## src/rtl/pipe_cla_adder.sv

```systemverilog
// Pipelined carry-lookahead adder/subtractor built from 4-bit CLA slices,
// each exposing its 16 gates to a per-gate stuck-at fault enable bus.
`timescale 1ns/1ps

module pipe_cla_slice (
  input  logic [3:0]  a,
  input  logic [3:0]  b,
  input  logic        ci,
  input  logic [15:0] fen,
  input  logic        fval,
  output logic [3:0]  s,
  output logic        c3,
  output logic        c4
);
  function automatic logic fi(input logic en, input logic val, input logic x);
    return en ? val : x;
  endfunction

  logic [3:0] p_s;
  logic [3:0] g_s;
  logic [4:0] c_s;

  // Slice gates; ID order is S,P,G per bit (3i..3i+2) then C1..C4 (12..15).
  always_comb begin
    p_s = 4'b0000;
    g_s = 4'b0000;
    c_s = 5'b00000;
    s   = 4'b0000;
    for (int i = 0; i < 4; i++) begin
      p_s[i] = fi(fen[3*i+1], fval, a[i] ^ b[i]);
      g_s[i] = fi(fen[3*i+2], fval, a[i] & b[i]);
    end
    c_s[0] = ci;
    c_s[1] = fi(fen[12], fval, g_s[0] | (p_s[0] & ci));
    c_s[2] = fi(fen[13], fval, g_s[1] | (p_s[1] & g_s[0]) | (p_s[1] & p_s[0] & ci));
    c_s[3] = fi(fen[14], fval, g_s[2] | (p_s[2] & g_s[1]) | (p_s[2] & p_s[1] & g_s[0])
                             | (p_s[2] & p_s[1] & p_s[0] & ci));
    c_s[4] = fi(fen[15], fval, g_s[3] | (p_s[3] & g_s[2]) | (p_s[3] & p_s[2] & g_s[1])
                             | (p_s[3] & p_s[2] & p_s[1] & g_s[0])
                             | (p_s[3] & p_s[2] & p_s[1] & p_s[0] & ci));
    for (int i = 0; i < 4; i++) begin
      s[i] = fi(fen[3*i], fval, p_s[i] ^ c_s[i]);
    end
  end

  assign c3 = c_s[3];
  assign c4 = c_s[4];
endmodule

module pipe_cla_adder #(
  parameter int W        = 16,
  parameter int SPS      = 1,
  parameter int NG       = 128,
  parameter int GID_BASE = 0
) (
  input  logic          clk,
  input  logic          rst_n,
  input  logic          in_valid,
  output logic          in_ready,
  input  logic [W-1:0]  a,
  input  logic [W-1:0]  b,
  input  logic          cin,
  input  logic          sub,
  input  logic [NG-1:0] fault_en_bus,
  input  logic          fault_val,
  output logic          out_valid,
  input  logic          out_ready,
  output logic [W-1:0]  sum,
  output logic          cout,
  output logic          ovf
);
  localparam int NS = W / 4;
  localparam int L  = NS / SPS;
  localparam int SW = 4 * SPS;

  // Stage j inputs: s*_s[j]; stage j results: nsum_s[j] / nc_s[j].
  logic [W-1:0]  sa_s   [L];
  logic [W-1:0]  sb_s   [L];
  logic [W-1:0]  ssum_s [L];
  logic [W-1:0]  nsum_s [L];
  logic [L-1:0]  sc_s;
  logic [L-1:0]  sv_s;
  logic [L-1:0]  nc_s;
  logic [NS-1:0] sl_ci_s;
  logic [NS-1:0] sl_co_s;
  logic [NS-1:0] sl_c3_s;
  logic [W-1:0]  sl_sum_s;
  logic [L-1:0]  stage_unused_s;
  logic          unused_s;
  logic          adv_s;

  assign in_ready = !out_valid || out_ready;
  assign adv_s    = in_ready;

  generate
    for (genvar j = 0; j < L; j++) begin : g_st
      localparam logic [W-1:0] ONES = '1;
      localparam logic [W-1:0] MASK = (ONES >> (W - SW)) << (j * SW);

      if (j == 0) begin : g_head
        assign sa_s[0]   = a;
        assign sb_s[0]   = sub ? ~b : b;
        assign sc_s[0]   = sub ? 1'b1 : cin;
        assign ssum_s[0] = '0;
        assign sv_s[0]   = in_valid;
      end else begin : g_reg
        logic [W-1:0] a_r;
        logic [W-1:0] b_r;
        logic [W-1:0] sum_r;
        logic         c_r;
        logic         v_r;

        // Register between slice groups j-1 and j; whole pipe freezes on back-pressure.
        always_ff @(posedge clk or negedge rst_n) begin
          if (!rst_n) begin
            v_r   <= 1'b0;
            c_r   <= 1'b0;
            a_r   <= '0;
            b_r   <= '0;
            sum_r <= '0;
          end else if (adv_s) begin
            v_r   <= sv_s[j-1];
            c_r   <= nc_s[j-1];
            a_r   <= sa_s[j-1];
            b_r   <= sb_s[j-1];
            sum_r <= nsum_s[j-1];
          end
        end

        assign sa_s[j]   = a_r;
        assign sb_s[j]   = b_r;
        assign sc_s[j]   = c_r;
        assign ssum_s[j] = sum_r;
        assign sv_s[j]   = v_r;
      end

      for (genvar m = 0; m < SPS; m++) begin : g_sl
        localparam int K = j * SPS + m;
        if (m == 0) begin : g_cin
          assign sl_ci_s[K] = sc_s[j];
        end else begin : g_chain
          assign sl_ci_s[K] = sl_co_s[K-1];
        end

        pipe_cla_slice u_slice (
          .a    (sa_s[j][4*K +: 4]),
          .b    (sb_s[j][4*K +: 4]),
          .ci   (sl_ci_s[K]),
          .fen  (fault_en_bus[GID_BASE + 16*K +: 16]),
          .fval (fault_val),
          .s    (sl_sum_s[4*K +: 4]),
          .c3   (sl_c3_s[K]),
          .c4   (sl_co_s[K])
        );
      end

      assign nsum_s[j]         = (ssum_s[j] & ~MASK) | (sl_sum_s & MASK);
      assign nc_s[j]           = sl_co_s[(j+1)*SPS - 1];
      assign stage_unused_s[j] = ^{sa_s[j], sb_s[j], ssum_s[j]};
    end
  endgenerate

  // Output register holding the final slice group's result.
  always_ff @(posedge clk or negedge rst_n) begin
    if (!rst_n) begin
      out_valid <= 1'b0;
      sum       <= '0;
      cout      <= 1'b0;
      ovf       <= 1'b0;
    end else if (adv_s) begin
      out_valid <= sv_s[L-1];
      sum       <= nsum_s[L-1];
      cout      <= nc_s[L-1];
      ovf       <= sl_c3_s[NS-1] ^ sl_co_s[NS-1];
    end
  end

  // Gate IDs outside this block and already-consumed operand bits are don't-care.
  assign unused_s = ^{fault_en_bus, sl_c3_s, stage_unused_s};
endmodule
```

## config.mk

```make
export PLATFORM = ihp-sg13g2
export DESIGN_NAME = pipe_cla_adder
export DESIGN_NICKNAME = d
export VERILOG_FILES = /design/src/rtl/pipe_cla_adder.sv
export SDC_FILE = /design/constraint.sdc
export NUM_CORES = 1
export LEC_CHECK = 0
export BUFFER_PORTS_ARGS = -buffer_cell sg13g2_buf_2
export CAP_MARGIN = 10
export CORE_ASPECT_RATIO = 1.75
export CORE_UTILIZATION = 54
export CTS_BUF_LIST = sg13g2_buf_4 sg13g2_buf_8
export CTS_CLUSTER_SIZE = 5
export DETAILED_ROUTE_END_ITERATION = 10
export GPL_TIMING_DRIVEN = 0
export HOLD_SLACK_MARGIN = 0.1
export PLACE_DENSITY = 0.86
export SYNTH_ARGS = -nofsm -noshare
export SYNTH_HDL_FRONTEND = slang
export SYNTH_SLANG_ARGS = --single-unit
export TNS_END_PERCENT = 1
```

## constraint.sdc

```tcl
create_clock -name clk -period 1.8 [get_ports clk]
set_clock_uncertainty 0.1 [all_clocks]
set_input_delay 0.09 -clock clk [delete_from_list [all_inputs] [get_ports clk]]
set_output_delay 0.09 -clock clk [all_outputs]
set_load 0.1 [all_outputs]
```

==> results.json, run 1 <==
{
  "status": "finished, violations left",
  "violations": "fanout limit",
  "setup_tns_ns": 0,
  "vias": 5983,
  "htree_num_levels": 4,
  "hpwl_mm": 21.36,
  "syn_inst": 632,
  "final_common_cell": "buf_2",
  "drcViolationCount": 0,
  "worstMarginPinSlew_ns": 0.3440,
  "placementRows": 47,
  "avgRoutedWirePerCell_um": 30.81,
  "die_area_um2": 30280,
  "dr_wl_metal4_mm": 4.011,
  "cts-root-buf": "buf_8",
  "taps": 0,
  "endpoint_kind": "flip-flop",
  "min-delay-start": "fault_en_bus[19]",
  "fillers": 820,
  "track_usage_pct": 12.25,
  "cts_tree": "built",
  "reg2reg_slack_ns": 0.03,
  "final_area_um2": 13150,
  "start_util_pct": 55.76,
  "drt_iter0_markers": 601,
  "synth_area_per_cell_um2": 16.25,
  "drv_fanout": 1,
  "fin_hold_ws_ns": 0.1140,
  "dp_slack_ns": -0.4044,
  "grt_setup_unrepaired": "yes",
  "drv_cap": 0,
  "period_share_pct": 98.10,
  "ys_types": 28,
  "synth_fp_nets": 799,
  "fmax_mhz": 566.3,
  "chipHeight_um": 217.4,
  "grt_antenna_before_repair": 0,
  "max-slew-margin-rel_pct": 86.28,
  "place_area_um2": 11680,
  "cts.sinks": 97,
  "min_path_type": "in -> reg",
  "diodes": 0,
  "nets": 1042,
  "grt_max_degree": 17,
  "arrival_ns": 1.78,
  "cts_buffers": 17,
  "drv_slew": 0,
  "syn_to_final_growth_pct": 28.03,
  "period_needed_ns": 1.766,
  "final_cell_mix": "buf_2, dfrbpq_1, o21ai_1",
  "yosys.area.top_type": "dfrbpq_1",
  "hold_viol": 0,
  "synth-seq-cells": 97,
  "power_frac_comb_pct": 35.3,
  "r2r_end": "g_st[3].g_reg.sum_r[11]",
  "ant_nets": 0,
  "swShare_pct": 32.34,
  "power.leakage_nw": 433.2,
  "synth_warnings": 1,
  "p_total_mw": 8.960,
  "drive_gt1_share_pct": 17.34,
  "max-clock-path-buffers": 2,
  "cp_max_fo": 8,
  "hold_end": "g_st[2].g_reg.sum_r[5]",
  "power.share.clock_pct": 14.2,
  "required_ns": 1.81,
  "p_per_area_nw_per_um2": 681.3,
  "p_int_mw": 6.062,
  "place.gp.congestion": 0.5838,
  "seq_area_frac_synth_pct": 46.27,
  "wl_metal3_mm": 10.29,
  "power_frac_seq_pct": 50.6,
  "io_buffers": 116,
  "setup_ws_ns": 0.03428,
  "gr-total-overflow": 0,
  "rr_worst_depth": 9,
  "setup_viol_count_final": 0,
  "cp-start-kind": "flip-flop",
  "clk_pin_slew_ns": 0.03,
  "wl_metal2_mm": 12.98,
  "ys.flop_type": "dfrbpq_1",
  "vias_per_cell": 6.738,
  "io-pin-count": 187,
  "firstDrtPassIters": 5,
  "syn_area_um2": 10270,
  "finalWirelength_mm": 27.36,
  "die_x_um": 139.3,
  "path_class": "reg -> reg",
  "grt_first_pass_wirelength_mm": 41.44,
  "timing.rr.start": "g_st[2].g_reg.c_r",
  "core_um2": 18420,
  "ir_worst_vdd_mv": 5.614,
  "grt_pass1_vias": 5812,
  "holdPathStages": 4,
  "clk_latency_ns": 0.23,
  "netlist_top_cells_area": "dfrbpq_1, mux2_1, o21ai_1",
  "netlist.area_leader.share_pct": 46.27,
  "net-switching-power_mw": 2.897
}
-- per-stage QoR --
stage	utilization (%)	instances
3_3_place_gp	61.48	748
4_1_cts	70.85	882
5_1_grt	71.39	888
6_report	71.39	888
3_5_place_dp	63.41	797
2_1_floorplan	-	632
-- power by group through the flow --
stage,logic (mW),clock network (mW),registers [mW]
after CTS,3.07,1.27,4.53
after floorplan,1.53,0,5.11
after detailed placement,2.98,0,4.55
after global routing,3.35,1.35,4.60
after global placement,2.77,0,4.51
final,3.16,1.27,4.53
-- cell usage after synthesis (all sizes together), types with 4 or more instances --
cell     n
dfrbpq  97
o21ai   80
mux2    65
nor2    51
nand2   49
a21oi   42
buf     38
inv     38
xnor2   26
a221oi  22
nor2b   20
nor3    17
a22oi   15
nand3   12
xor2    12
nand2b  11
or2      8
a21o     7
and2     6
and4     4
nor4     4
-- worst max-delay path, stage by stage (launching register included) --
cell and delay [ns]:
dfrbpq_1 0.22, nor2b_1 0.12, mux2_1 0.13, a221oi_1 0.25
buf_2 0.15, buf_4 0.12, a21oi_2 0.06, o21ai_1 0.15
and4_1 0.20, mux2_1 0.17
-- what timing repair did --
| item | 4_1_cts | 5_1_grt |
|---|---|---|
| gates resized for setup | 7 | 8 |
| hold endpoints to repair | 41 | 1 |
| hold buffers | 53 | 2 |
| setup endpoints to repair | 20 | 14 |
| setup buffers | 0 | 4 |
| pin swaps | 0 | 3 |
-- worst max-delay path by stage --
| stage | startpoint | to | depth (start not counted) |
|---|---|---|---|
| finish | g_st[2].g_reg.c_r | g_st[3].g_reg.sum_r[11] | 9 |
| global route | g_st[2].g_reg.c_r | g_st[3].g_reg.sum_r[11] | 9 |
| CTS | g_st[2].g_reg.c_r | g_st[3].g_reg.sum_r[11] | 9 |
| detailed placement | fault_val | g_st[3].g_reg.c_r | 12 |
| global placement | fault_val | g_st[3].g_reg.sum_r[10] | 8 |
| floorplan | out_valid | g_st[1].g_reg.b_r[6] | 5 |
-- registers in the layout, summed over array words and instances, names as in the netlist --
| signal | flops |
|---|---|
| sum | 16 |
| g_st.g_reg.b_r | 24 |
| ovf | 1 |
| cout | 1 |
| g_st.g_reg.c_r | 3 |
| out_valid | 1 |
| g_st.g_reg.a_r | 24 |
| g_st.g_reg.v_r | 3 |
| g_st.g_reg.sum_r | 24 |
-- routing by layer --
metal   vias to the layer above  share of wire [%]  track usage, %
Metal5                        -               0.30               0
Metal4                       13                 15           3.285
Metal3                      466                 38           15.92
Metal2                     2713                 47           32.17
Metal1                     2791                  -               -
-- cell families after synthesis --
kind of cell	after synthesis	share of synthesized area (%)
AND/OR/NAND/NOR	190	15.58
AO/OA/AOI/OAI	166	16.34
flip-flops	97	46.27
buffers and inverters	76	4.964
multiplexers	65	11.48
XOR/XNOR	38	5.370
-- layout make-up --
type,instances,area [um^2],share of cell area (%)
Clock buffer,17,401.0,3.049
Buffer,38,303.0,2.304
Timing Repair Buffer,224,2362,17.96
Inverter,38,206.8,1.573
Sequential cell,97,4752,36.13
Multi-Input combinational cell,459,5044,38.36
Clock inverter,15,81.65,0.6209
Note: power is estimated with default switching activity, not from simulation.
==> inputs of run 2 (changes only) <==
==> constraint.sdc (replaced) <==
create_clock -name clk -period 1.8 [get_ports clk]
set_clock_uncertainty 0.1 [all_clocks]
set_input_delay 0 -clock clk [delete_from_list [all_inputs] [get_ports clk]]
set_output_delay 0 -clock clk [all_outputs]
set_load 0.1 [all_outputs]
==> run 2 against run 1 <==
Compared with the run above: the flow still finishes with violations (fanout limit); register-to-register slack is essentially flat; hold slack got worse by 0.0020 ns; combinational power up 3%; first-iteration DRC count rose by 9.3%.
==> results.json, run 2 (synthesis results as in run 1) <==
{
  "rr_worst_depth": 8,
  "syn_to_final_growth_pct": 32.04,
  "grt_pass1_vias": 5972,
  "avgRoutedWirePerCell_um": 32.11,
  "final_area_um2": 13560,
  "gr-total-overflow": 0,
  "final_common_cell": "buf_2",
  "violations": "fanout limit",
  "max-clock-path-buffers": 2,
  "ant_nets": 0,
  "power_frac_seq_pct": 50.2,
  "firstDrtPassIters": 5,
  "finalWirelength_mm": 29.35,
  "period_needed_ns": 1.769,
  "power.leakage_nw": 423.0,
  "core_um2": 18420,
  "nets": 1068,
  "p_per_area_nw_per_um2": 668.3,
  "swShare_pct": 32.69,
  "endpoint": "sum[14]",
  "grt_first_pass_wirelength_mm": 43.80,
  "drv_slew": 0,
  "r2r_end": "sum[14]",
  "crit_cells": 10,
  "cp_slowest_cell": "dlygate4sd3_1",
  "power_frac_comb_pct": 35.8,
  "worstMarginPinSlew_ns": 0.3345,
  "min_path_type": "in -> reg",
  "htree_num_levels": 4,
  "path_class": "in -> reg",
  "timing.rr.start": "g_st[3].g_reg.c_r",
  "critPathMaxStageDelay_ns": 0.38,
  "crit_family": "buffers and inverters",
  "dp_slack_ns": -0.3144,
  "vias": 6255,
  "cp_common_cell": "o21ai_1",
  "cts_buffers": 17,
  "place.gp.congestion": 0.5838,
  "endpoint_kind": "flip-flop",
  "hold_viol": 0,
  "power.share.clock_pct": 14.1,
  "track_usage_pct": 13.10,
  "drcViolationCount": 0,
  "clk_latency_ns": 0.24,
  "cp_max_fo": 4,
  "die_area_um2": 30280,
  "ir_worst_vdd_mv": 5.725,
  "clk_pin_slew_ns": 0.03,
  "arrival_ns": 1.77,
  "cts-root-buf": "buf_8",
  "reg_top3": "g_st.g_reg.a_r x24, g_st.g_reg.b_r x24, g_st.g_reg.sum_r x24",
  "grt_setup_unrepaired": "yes",
  "reg2reg_slack_ns": 0.04,
  "final_cell_mix": "buf_2, dfrbpq_1, o21ai_1, dlygate4sd3_1, buf_1",
  "cts_tree": "built",
  "hpwl_mm": 21.36,
  "setup_ws_ns": 0.03071,
  "drv_fanout": 1,
  "io_buffers": 116,
  "crit_chain": "dlygate4sd3_1 > buf_2 > nand2b_1 > o21ai_1 > a221oi_1 > o21ai_1 > and3_1 > nor3_1 > dlygate4sd3_1 > o21ai_1",
  "p_total_mw": 9.063,
  "grt_max_degree": 17,
  "io-pin-count": 187,
  "die_x_um": 139.3,
  "taps": 0,
  "p_int_mw": 6.100,
  "drive_gt1_share_pct": 16.63,
  "drt_iter0_markers": 657,
  "cp-startpoint": "fault_en_bus[49]",
  "net-switching-power_mw": 2.963,
  "cp-start-kind": "input port",
  "vias_per_cell": 6.844,
  "grt_antenna_before_repair": 0,
  "cts.sinks": 97,
  "period_share_pct": 98.29,
  "diodes": 0,
  "chipHeight_um": 217.4,
  "fmax_mhz": 565.2,
  "start_util_pct": 55.76,
  "max-slew-margin-rel_pct": 86.66,
  "place_area_um2": 11680,
  "setup_viol_count_final": 0,
  "drv_cap": 0,
  "placementRows": 47,
  "status": "finished, violations left",
  "crit_buf_inv": 3,
  "required_ns": 1.81
}
## run 2: repair_timing
| item | 4_1_cts | 5_1_grt |
|---|---|---|
| gates resized for setup | 4 | 9 |
| pin swaps | 0 | 5 |
| hold buffers | 80 | 0 |
| hold endpoints to repair | 47 | 0 |
| setup endpoints to repair | 16 | 19 |
| setup buffers | 0 | 5 |
## run 2: stage by stage
step / hold WS [ns] / TNS [ns] / instances / util (%)
6_report: 0.1120 / 0 / 914 / 73.63
5_1_grt: 0.1216 / -0.04304 / 914 / 73.63
4_1_cts: 0.1008 / -0.06950 / 909 / 73.22
3_5_place_dp: 0.06489 / -4.348 / 797 / 63.41
3_3_place_gp: 0.06602 / 0 / 748 / 61.48
2_1_floorplan: -0.004433 / 0 / 632 / -
## run 2: power groups by stage
stage                     logic (mW)  clock network [mW]  registers (mW)
final                           3.24                1.28            4.55
after global routing            3.43                1.36            4.62
after CTS                       3.11                1.27            4.53
after detailed placement        2.98                   0            4.55
after global placement          2.77                   0            4.51
after floorplan                 1.53                   0            5.11
## run 2: worst reg2reg max path, stage by stage, from the launching register on
cell,delay [ns]
dfrbpq_1,0.23
nand2b_1,0.13
o21ai_1,0.18
a221oi_1,0.14
o21ai_1,0.18
and3_1,0.16
nor3_1,0.04
dlygate4sd3_1,0.38
o21ai_1,0.08
## run 2: how the worst min path moves through the flow
stage | startpoint | end | slack, ns | depth (start not counted)
detailed placement | a[5] | g_st[1].g_reg.a_r[5] | 0.06 | 3
finish | fault_en_bus[21] | g_st[2].g_reg.sum_r[6] | 0.11 | 4
global placement | a[5] | g_st[1].g_reg.a_r[5] | 0.07 | 3
CTS | fault_en_bus[21] | g_st[2].g_reg.sum_r[6] | 0.10 | 4
global route | fault_en_bus[33] | g_st[3].g_reg.sum_r[8] | 0.12 | 5
floorplan | rst_n | cout | -0.004 | 0
## run 2: cell type report
cell class	count	area (um^2)
Fill cell	759	4857
Sequential cell	97	4752
Inverter	38	206.8
Buffer	38	303.0
Timing Repair Buffer	250	2774
Multi-Input combinational cell	459	5044
Clock buffer	17	401.0
Clock inverter	15	81.65
## run 2: layer usage
| layer | GRT usage (%) | wire [um] | up-vias |
|---|---|---|---|
| Metal1 | - | - | 2842 |
| Metal4 | 4.027 | 4766 | 8 |
| Metal3 | 15.97 | 10540 | 535 |
| Metal2 | 35.24 | 14030 | 2870 |
| Metal5 | 0 | 12 | - |
